$ cat src/rtl/cpu_pkg.sv
// Shared definitions for the program-control stage: sequencer states,
// opcode encodings and the instruction field layout.
package cpu_pkg;

    localparam int INSTR_W = 8;

    // Instruction field bit positions
    localparam int OPC_HI = 7;
    localparam int OPC_LO = 5;
    localparam int DST    = 4;
    localparam int SRCA   = 3;
    localparam int SRCB   = 2;

    // Opcode encodings; the sequencer passes them through unmodified
    localparam logic [2:0] OP_0 = 3'd0;
    localparam logic [2:0] OP_1 = 3'd1;
    localparam logic [2:0] OP_2 = 3'd2;
    localparam logic [2:0] OP_3 = 3'd3;
    localparam logic [2:0] OP_4 = 3'd4;
    localparam logic [2:0] OP_5 = 3'd5;
    localparam logic [2:0] OP_6 = 3'd6;
    localparam logic [2:0] OP_7 = 3'd7;

    typedef enum logic [2:0] {
        IDLE   = 3'd0,
        FETCH  = 3'd1,
        DECODE = 3'd2,
        READ   = 3'd3,
        WB     = 3'd4,
        DONE   = 3'd5
    } seq_state_t;

endpackage

$ cat src/rtl/prog_mem.sv
// Program memory: PROG_DEPTH x INSTR_W, synchronous write, asynchronous read.
// Contents survive reset; only the write port changes them.
module prog_mem
    import cpu_pkg::*;
#(
    parameter int ADDR_W     = 4,
    parameter int PROG_DEPTH = 16
) (
    input  logic               clk,
    input  logic               we,
    input  logic [ADDR_W-1:0]  waddr,
    input  logic [INSTR_W-1:0] wdata,
    input  logic [ADDR_W-1:0]  raddr,
    output logic [INSTR_W-1:0] rdata
);

    logic [INSTR_W-1:0] mem [PROG_DEPTH];

    // Write port
    always_ff @(posedge clk) begin
        if (we) begin
            mem[waddr] <= wdata;
        end
    end

    assign rdata = mem[raddr];

endmodule

$ cat src/rtl/instr_sequencer.sv
// Program-control stage ahead of the register bank and ALU. Steps a PC
// through program memory, spending four cycles per instruction so operand
// read, ALU evaluation and write-back line up with the bank's registers.
module instr_sequencer
    import cpu_pkg::*;
#(
    parameter int ADDR_W     = 4,
    parameter int PROG_DEPTH = 16
) (
    input  logic               clk,
    input  logic               reset,
    input  logic               prog_we,
    input  logic [ADDR_W-1:0]  prog_addr,
    input  logic [INSTR_W-1:0] prog_data,
    input  logic [ADDR_W:0]    prog_len,
    input  logic               start,
    output logic [INSTR_W-1:0] instr,
    output logic               rd,
    output logic [ADDR_W-1:0]  pc,
    output logic               busy,
    output logic               done,
    output logic               prog_err
);

    localparam logic [ADDR_W:0] DEPTH_L = (ADDR_W+1)'(PROG_DEPTH);
    localparam logic [ADDR_W:0] ONE_L   = (ADDR_W+1)'(1);

    seq_state_t         state;
    logic [ADDR_W:0]    len_q;
    logic [ADDR_W:0]    len_clamp;
    logic [ADDR_W:0]    pc_inc;
    logic [INSTR_W-1:0] mem_rdata;
    logic               mem_we;

    // busy is exactly FETCH..WB, so it doubles as the write-lockout qualifier
    assign mem_we    = prog_we && !busy;
    assign len_clamp = (prog_len > DEPTH_L) ? DEPTH_L : prog_len;
    // One extra bit so pc+1 can be compared against a length of PROG_DEPTH
    assign pc_inc    = {1'b0, pc} + ONE_L;

    prog_mem #(
        .ADDR_W     (ADDR_W),
        .PROG_DEPTH (PROG_DEPTH)
    ) u_prog_mem (
        .clk   (clk),
        .we    (mem_we),
        .waddr (prog_addr),
        .wdata (prog_data),
        .raddr (pc),
        .rdata (mem_rdata)
    );

    // Sequencer FSM with registered outputs; rd is set on entry to WB only
    always_ff @(posedge clk) begin
        if (reset) begin
            state    <= IDLE;
            len_q    <= '0;
            pc       <= '0;
            instr    <= '0;
            rd       <= 1'b0;
            busy     <= 1'b0;
            done     <= 1'b0;
            prog_err <= 1'b0;
        end else begin
            prog_err <= prog_we && busy;
            rd       <= 1'b0;
            case (state)
                IDLE, DONE: begin
                    if (start) begin
                        len_q <= len_clamp;
                        pc    <= '0;
                        if (len_clamp == '0) begin
                            state <= DONE;
                            done  <= 1'b1;
                        end else begin
                            state <= FETCH;
                            done  <= 1'b0;
                            busy  <= 1'b1;
                        end
                    end
                end
                FETCH: begin
                    instr <= mem_rdata;
                    state <= DECODE;
                end
                DECODE: begin
                    state <= READ;
                end
                READ: begin
                    state <= WB;
                    rd    <= 1'b1;
                end
                WB: begin
                    pc <= pc_inc[ADDR_W-1:0];
                    if (pc_inc == len_q) begin
                        state <= DONE;
                        done  <= 1'b1;
                        busy  <= 1'b0;
                    end else begin
                        state <= FETCH;
                    end
                end
                default: begin
                    state <= IDLE;
                    busy  <= 1'b0;
                end
            endcase
        end
    end

endmodule
$ cat config.mk
export PLATFORM = asap7
export DESIGN_NAME = instr_sequencer
export DESIGN_NICKNAME = d
export VERILOG_FILES = /design/src/rtl/cpu_pkg.sv /design/src/rtl/prog_mem.sv /design/src/rtl/instr_sequencer.sv
export SDC_FILE = /design/constraint.sdc
export NUM_CORES = 1
export LEC_CHECK = 0
export ABC_AREA = 1
export BUFFER_PORTS_ARGS = -buffer_cell BUFx2_ASAP7_75t_R
export CAP_MARGIN = 30
export CORE_MARGIN = 1.5
export CORE_UTILIZATION = 50
export CORNER = WC
export CTS_BUF_LIST = BUFx8_ASAP7_75t_R BUFx16f_ASAP7_75t_R
export DETAILED_ROUTE_END_ITERATION = 8
export PLACE_DENSITY = 0.65
export SETUP_SLACK_MARGIN = 20.0
export SLEW_MARGIN = 20
export SYNTH_ARGS = -nofsm -noshare
export SYNTH_HDL_FRONTEND = slang
export SYNTH_SLANG_ARGS = --single-unit
$ cat constraint.sdc
# times in ps, capacitances in fF
create_clock -name clk -period 480 [get_ports clk]
set_input_delay 96 -clock clk [delete_from_list [all_inputs] [get_ports clk]]
set_output_delay 96 -clock clk [all_outputs]
set_load 1 [all_outputs]
==> results by group, run 1 <==
Status
  – Status: complete, no violations

Worst setup path
  – CP max-delay cell: DFFHQNx3
  – Critical Path Stages: 3
  – Worst reg2reg startpoint: pc[0]
  – Buf+Inv Stages, Crit Path: 3
  – Critical Path RT: 384 ps
  – Crit Path Max Fanout: 16
  – CP Launch Point: pc[0]
  – Worst setup EP type: output pin
  – Worst Setup Start Kind: flip-flop
  – Worst Setup EP: pc[0]
  – Capturing point of the worst reg2reg path: instr[5]
  – CP cell instances: INVx6 > BUFx6f > BUFx2
  – R2r setup slk: 42 ps
  – Reg2Reg Depth: 8
  – Data arrival time of the worst path: 361 ps
  – CP peak stage delay: 120 ps
  – Delay-heaviest family, CP: buffers and inverters
  – Critical path class: reg2out

Floorplanning
  – Row count: 54
  – Die Wd: 17.9 um
  – I/O Pins: 37
  – Core Region: 217 um^2
  – Initial core utilization: 51.2%
  – Die Y: 17.9 um
  – Die area: 320 um^2

Global routing
  – Largest net degree at the start of global routing: 55
  – Number of global-route vias before repair: 6,453
  – Grt total ovfl: 0
  – Tot GR Track Use: 8.34%
  – First-pass GRT wire length: 3440 um

Yosys
  – Mapped Avg Cell Area: 0.132 um^2
  – Net Count, Synth: 861
  – Yosys cell types: 32
  – Sequential area share after synthesis: 40.0%
  – Synthesized-area fraction occupied by adder cells: 0%
  – Synth Instances: 840
  – Synth top area cells: DFFHQNx1 (40%), AO21x1 (16%), NOR2x1 (14%), BUFx12f (4.7%), AOI21x1 (4.1%)
  – Largest family of logic cells by synthesized area: compound AO/OA/AOI/OAI gates
  – Synthesized area: 111 um^2
  – Post-synthesis xor/xnor area fraction: 0.289%
  – Post-synthesis compound-gate area fraction: 26.6%
  – Area share of and/or/nand/nor cells after synthesis: 20.8%
  – Area share of the largest cell type after synthesis: 40.0%
  – #FFs+latches synth: 152
  – Yosys warns: 1
  – Leading area contributor after synthesis: DFFHQNx1

Cells and area
  – Final Util: 54.0%
  – Fraction of final layout cells sized beyond drive strength 1: 18.6%
  – Non-Filler Instances: 974
  – Filler cell count: 1,105
  – Nets: 874
  – Synthesis-to-layout area growth: 5.46%
  – Ant diodes: 0

Timing
  – Peak Freq: 2.19 GHz
  – Min Tclk post-route: 457 ps
  – Hold Fails Final Rpt: 0
  – RSZ-0062 raised after global routing: true
  – Slew Viols, Final: 0
  – Setup TNS: 0 ps
  – Least-Margin Pin Slew: 149 ps
  – Clock skew: 8.98 ps
  – Max_slew headroom: 53.4%
  – Fin crit share: 95.1%
  – # setup viols final: 0
  – Fin worst setup slack: 23.3 ps

Drt
  – DR iter-0 viols: 186
  – DR vias/cell: 7.21
  – Via count: 7,027
  – WL final: 2210 um
  – Drt first pass iters: 4
  – DR WL/cell: 2.26 um
  – Drt drc: 0
  – ANT nets after route: 0

Clocking
  – CTS Root Cell: BUFx8
  – CTS Buf Count: 17
  – Worst-skew pair later-pin latency: 114 ps
  – Reg clk slew, reported paths: 19 ps
  – Max clock buf depth: 2
  – Clock Sink Count: 152
  – CTS H-tree lvls: 4
  – CTS tree: done
  – Hold Buf Count CTS: 0

Placement
  – IO Port Bufs: 36
  – Post-Place Cells: 939
  – Worst slack at placement: 57.2 ps
  – DP HPWL: 1520 um
  – Final RePlAce weighted congestion: 0.571

Power
  – Power, Total: 1.19 mW
  – Pwr/cell area: 10,200 nW/um^2
  – Leakage: 1400 nW
  – VDD IR max: 3.59 mV

Flow run
  – Max-Cap Viols: 0

Min path
  – Hold Crit Class: in2reg
[sequential cells by signal, indices dropped and copies added, names as in the netlist]
name	cells
pc	4
done	1
state	3
prog_err	1
rd	1
u_prog_mem.mem	128
len_q	5
instr	8
busy	1
[metrics by stage]
stage          cell area [um^2]  hold WS (ps)
2_1_floorplan               111          95.2
3_3_place_gp                108          99.9
3_5_place_dp                108          98.3
4_1_cts                     117          11.5
5_1_grt                     117          11.1
6_report                    117          13.3
[worst min-delay path by stage]
stage	startpoint	slack [ps]	depth (start not counted)	endpoint
2_1_floorplan	instr[0]	95	2	instr[0]
3_3_place_gp	instr[6]	100	2	instr[6]
3_5_place_dp	instr[6]	98	2	instr[6]
4_1_cts	prog_we	12	2	prog_err
5_1_grt	prog_we	11	2	prog_err
6_report	prog_we	13	2	prog_err
[kinds of logic (layout without fill, tap and decap cells)]
group | after synthesis | count (layout)
buffers and inverters | 127 | 153
flip-flops | 152 | 152
AND/OR/NAND/NOR | 253 | 253
XOR/XNOR | 2 | 2
AO/OA/AOI/OAI | 306 | 306
[what timing repair did]
| item | 4_1_cts | 5_1_grt |
|---|---|---|
| gates cloned | 0 | 0 |
| pin swaps | 0 | 0 |
| setup endpoints to repair | 3 | 10 |
| setup buffers | 2 | 1 |
| resized for setup | 3 | 7 |
[cell usage in the layout, fill, tap and decap left out, types with 2 or more instances in the layout]
| cell | instances |
|---|---|
| OAI21x1 | 27 |
| AND3x1 | 25 |
| BUFx8 | 3 |
| INVx2 | 3 |
| AND2x2 | 7 |
| OA211x2 | 7 |
| NOR2x2 | 3 |
| AND2x4 | 2 |
| INVx6 | 4 |
| AO221x1 | 4 |
| OR3x1 | 16 |
| AO22x1 | 2 |
| BUFx6f | 5 |
| AND3x2 | 4 |
| DFFHQNx1 | 151 |
| AO21x2 | 17 |
| NAND3x1 | 4 |
| AO21x1 | 205 |
| BUFx16f | 21 |
| XOR2x2 | 2 |
| INVx5 | 2 |
| INVx1 | 45 |
| BUFx2 | 59 |
| NOR2x1 | 172 |
| AOI21x1 | 39 |
| OA21x2 | 5 |
| BUFx3 | 6 |
| NAND2x2 | 3 |
| NAND2x1 | 14 |
[synthesized netlist by cell type]
cell,instances
NOR2x1,172
OR4x1,1
AND3x1,25
NOR2x2,3
XOR2x2,2
NAND3x1,4
AO22x1,2
AND3x2,4
OA211x2,7
AND2x2,7
INVx3,2
INVx1,43
BUFx3,10
OA21x2,5
AND3x4,1
DFFHQNx1,152
BUFx12f,20
AND2x4,2
INVx2,3
AO21x2,17
OR3x1,16
AO221x1,4
AOI21x1,39
NAND2x1,14
BUFx6f,21
INVx4,1
NAND2x2,3
BUFx2,23
OAI21x1,27
BUFx4f,4
AO21x1,205
OR2x2,1
[area by class of cell]
cell class	instances	area, um^2	share of cell area (%)
Multi-Input combinational cell	561	52.9	45.3
Sequential cell	152	44.4	37.9
Clock buffer	24	7.26	6.21
Timing Repair Buffer	72	5.93	5.07
Tap cell	108	3.15	2.69
Inverter	49	2.33	2.00
Clock inverter	8	0.962	0.823
[per-layer routing]
layer	track usage, %	wire length (um)
M5	1.48	28
M6	0	0
M3	16.2	1040
M2	20.6	951
M4	2.31	182
M7	0	0
[where the power goes]
group	switching, mW	internal, mW	total [mW]	leakage, nW
sequential	0.0677	0.448	0.516	465
clock	0.137	0.259	0.396	171
combinational	0.118	0.157	0.276	760
Power figures use the tool's default switching activity.
==> run 2: changes to the inputs <==
SYNTH_HIERARCHICAL = 1   (was not set)
SYNTH_MINIMUM_KEEP_SIZE = 0   (was not set)
==> run 2 against run 1 <==
  * Cell count up 1.5%
  * Critical path depth up 6
  * Count of clock-buffer cells in the layout down 2
  * Global-route usage up 0.30 points
  * Wire length up 7.5%
  * Sequential share of layout area down 2.9 points
  * Largest cell class unchanged
==> results by group, run 2 <==
Yosys
  – Sequential area share after synthesis: 37.8% (-2.2 points)
  – Post-synthesis compound-gate area fraction: 28.7% (+2.1 points)
  – Synth top area cells: DFFHQNx1 (38%), NAND2x1 (14%), OAI21x1 (13%), AOI21x1 (9.1%), OA21x2 (3.7%)
  – Yosys cell types: 32 (unchanged)
  – Post-synthesis xor/xnor area fraction: 0.683% (+0.39 points)
  – Yosys warns: 33 (+32)
  – Area share of and/or/nand/nor cells after synthesis: 23.8% (+3.0 points)
  – #FFs+latches synth: 152 (unchanged)
  – Synthesized area: 117 um^2 (+5.8%)
  – Mapped Avg Cell Area: 0.136 um^2 (+3.0%)
  – Top-count cell post-synth: NAND2x1
  – Net Count, Synth: 884 (+2.7%)
  – Largest family of logic cells by synthesized area: compound AO/OA/AOI/OAI gates
  – Synth Flop Type: DFFHQNx1
  – Leading area contributor after synthesis: DFFHQNx1
  – Synthesized-area fraction occupied by adder cells: 0% (unchanged)
  – Async SR Flop Fraction: 0% (unchanged)
  – Synth Instances: 863 (+2.7%)
  – Area share of the largest cell type after synthesis: 37.8% (-2.2 points)
  – Post-synth top cells: NAND2x1 (184), DFFHQNx1 (152), OAI21x1 (126)

Drt
  – DR iter-0 viols: 112 (-40%)
  – DR WL/cell: 2.40 um (+5.8%)
  – WL final: 2370 um (+7.5%)
  – Drt drc: 0 (unchanged)
  – Drt first pass iters: 3 (-1)
  – ANT nets after route: 0 (unchanged)
  – Via count: 7,225 (+2.8%)
  – DR vias/cell: 7.31 (+1.3%)

Clocking
  – Max clock buf depth: 2 (unchanged)
  – CTS Root Cell: BUFx8
  – Clock Sink Count: 152 (unchanged)
  – CTS Buf Count: 17 (unchanged)
  – CTS H-tree lvls: 4 (unchanged)
  – Worst-skew pair later-pin latency: 114 ps (about the same)
  – Reg clk slew, reported paths: 20 ps (about the same)
  – CTS tree: done

Cells and area
  – Nets: 885 (+1.3%)
  – Largest register FFs: 128 (unchanged)
  – Register Area: 44.3 um^2 (about the same)
  – Final Util: 54.8% (+0.75 points)
  – Ant diodes: 0 (unchanged)
  – Area of the multi-input gates: 62.5 um^2 (+18%)
  – Largest Register: u_prog_mem/mem
  – Top Registers: u_prog_mem/mem x128, instr x8, len_q x5
  – Most common cell after layout, fill and taps aside: NAND2x1
  – Fraction of final layout cells sized beyond drive strength 1: 25.3% (+6.7 points)
  – Highest-count cells in the layout ignoring fill and taps: NAND2x1 (184), DFFHQNx1 (152), OAI21x1 (126)
  – Filler cell count: 1,173 (+6.2%)
  – Synthesis-to-layout area growth: 7.81%

Floorplanning
  – Die area: 336 um^2 (+4.9%)
  – Die Y: 18.3 um (+2.4%)
  – Row count: 56 (+3.7%)
  – Core Region: 231 um^2 (+6.7%)
  – I/O Pins: 37 (unchanged)
  – Initial core utilization: 50.8% (-0.42 points)
  – Die Wd: 18.3 um (+2.4%)

Min path
  – Hold Crit Class: in2reg

Timing
  – Peak Freq: 2.23 GHz (+1.6%)
  – Fin crit share: 93.6% (-1.5 points)
  – RSZ-0062 raised after global routing: true
  – Max_slew headroom: 50.7% (-2.7 points)
  – Hold Fails Final Rpt: 0 (unchanged)
  – Setup TNS: 0 ps (unchanged)
  – Clock skew: 9.25 ps (+0.273 ps)
  – Least-Margin Pin Slew: 158 ps (+8.79 ps)
  – # setup viols final: 0 (unchanged)
  – Slew Viols, Final: 0 (unchanged)
  – Fin worst setup slack: 30.6 ps (+7.28 ps)
  – Final hold slack: 10.4 ps (-2.88 ps)
  – Min Tclk post-route: 449 ps (-7.28 ps)

Worst setup path
  – Worst setup EP type: flip-flop
  – Critical path class: reg2reg
  – R2r setup slk: 31 ps (-12 ps)
  – Data arrival time of the worst path: 550 ps (+190 ps)
  – Worst Setup Start Kind: flip-flop
  – Critical Path RT: 581 ps (+197 ps)
  – Crit Path Max Fanout: 36 (+20)

Global routing
  – Tot GR Track Use: 8.64% (+0.30 points)
  – Grt total ovfl: 0 (unchanged)
  – Number of global-route vias before repair: 6,748 (+4.6%)
  – Largest net degree at the start of global routing: 37 (-33%)
  – First-pass GRT wire length: 3690 um (+7.5%)

Status
  – Status: complete, no violations

Placement
  – Worst slack at placement: 32.3 ps (-24.8 ps)
  – Final RePlAce weighted congestion: 0.558 (-2.3%)
  – DP HPWL: 1670 um (+9.8%)
  – IO Port Bufs: 36 (unchanged)

Power
  – Leakage: 1540 nW (+10%)
  – VDD IR max: 5.89 mV (+64%)
  – Pwr/cell area: 9290 nW/um^2 (-8.6%)

Flow run
  – Max-Cap Viols: 0 (unchanged)
-- run 2: changes by cell type after synthesis, sizes merged, moves of 38 or more --
cell | previous run | this run
AO21 | 222 | 25
AOI21 | 39 | 92
NAND2 | 17 | 199
NOR2 | 175 | 29
OA21 | 5 | 43
OAI21 | 27 | 126
-- run 2: metrics by stage --
step	std cells	total power, mW	instance area, um^2
floorplan	863	0.758	118
CTS	986	1.17	126
detailed placement	954	0.785	117
finish	989	1.18	127
global placement	954	0.780	117
global route	989	1.21	127
-- run 2: path summary, 6_finish.rpt --
kind | depth (start not counted) | from | to
setup / recovery | 9 | pc[0] | instr[7]
hold reg to reg | 1 | u_prog_mem/mem[10][1] | u_prog_mem/mem[10][1]
hold / removal | 2 | prog_we | prog_err
setup reg to reg | 9 | pc[0] | instr[7]
-- run 2: cell families after synthesis --
group / count (synthesis)
AOI/OAI and AO/OA: 300
DFF: 152
xor gates and xnor gates: 5
and+or+nand+nor: 287
buffers and inverters: 119
-- run 2: power breakdown --
part           leakage, nW  switching [mW]  total [mW]  internal [mW]
registers              471          0.0699       0.511          0.441
clock network          168           0.145       0.396          0.251
logic                  896           0.134       0.268          0.133
-- run 2: final cells by class --
type                            count  area share [%]
Multi-Input combinational cell    592            49.4
Sequential cell                   152            35.0
Clock buffer                       22            5.46
Timing Repair Buffer               57            4.16
Tap cell                          112            2.58
Inverter                           44            1.81
Clock inverter                     10            1.59
-- run 2: routing by layer --
layer / track usage, % / wire length (um) / vias to the layer above
M1: - / - / 2827
M2: 19.4 / 953 / 4075
M3: 18.2 / 1230 / 280
M4: 2.40 / 141 / 43
M5: 1.88 / 47 / 0
M6: 0 / 0 / 0
M7: 0 / 0 / -
-- run 2: critical path: stages (launching register included) --
cell and delay, ps:
DFFHQNx1 90, INVx3 34, BUFx10 53, NOR2x1 38
OAI21x1 27, AOI21x1 21, NAND2x1 30, NAND2x2 15
OR4x1 56, OA211x2 54
-- run 2: timing repair --
item                                    in CTS  in global routing
endpoints found under the setup margin       0                  8
resized for setup                            0                 14
hold endpoints to repair                     0                  0
setup buffers                                0                  3
hold buffers                                 0                  0
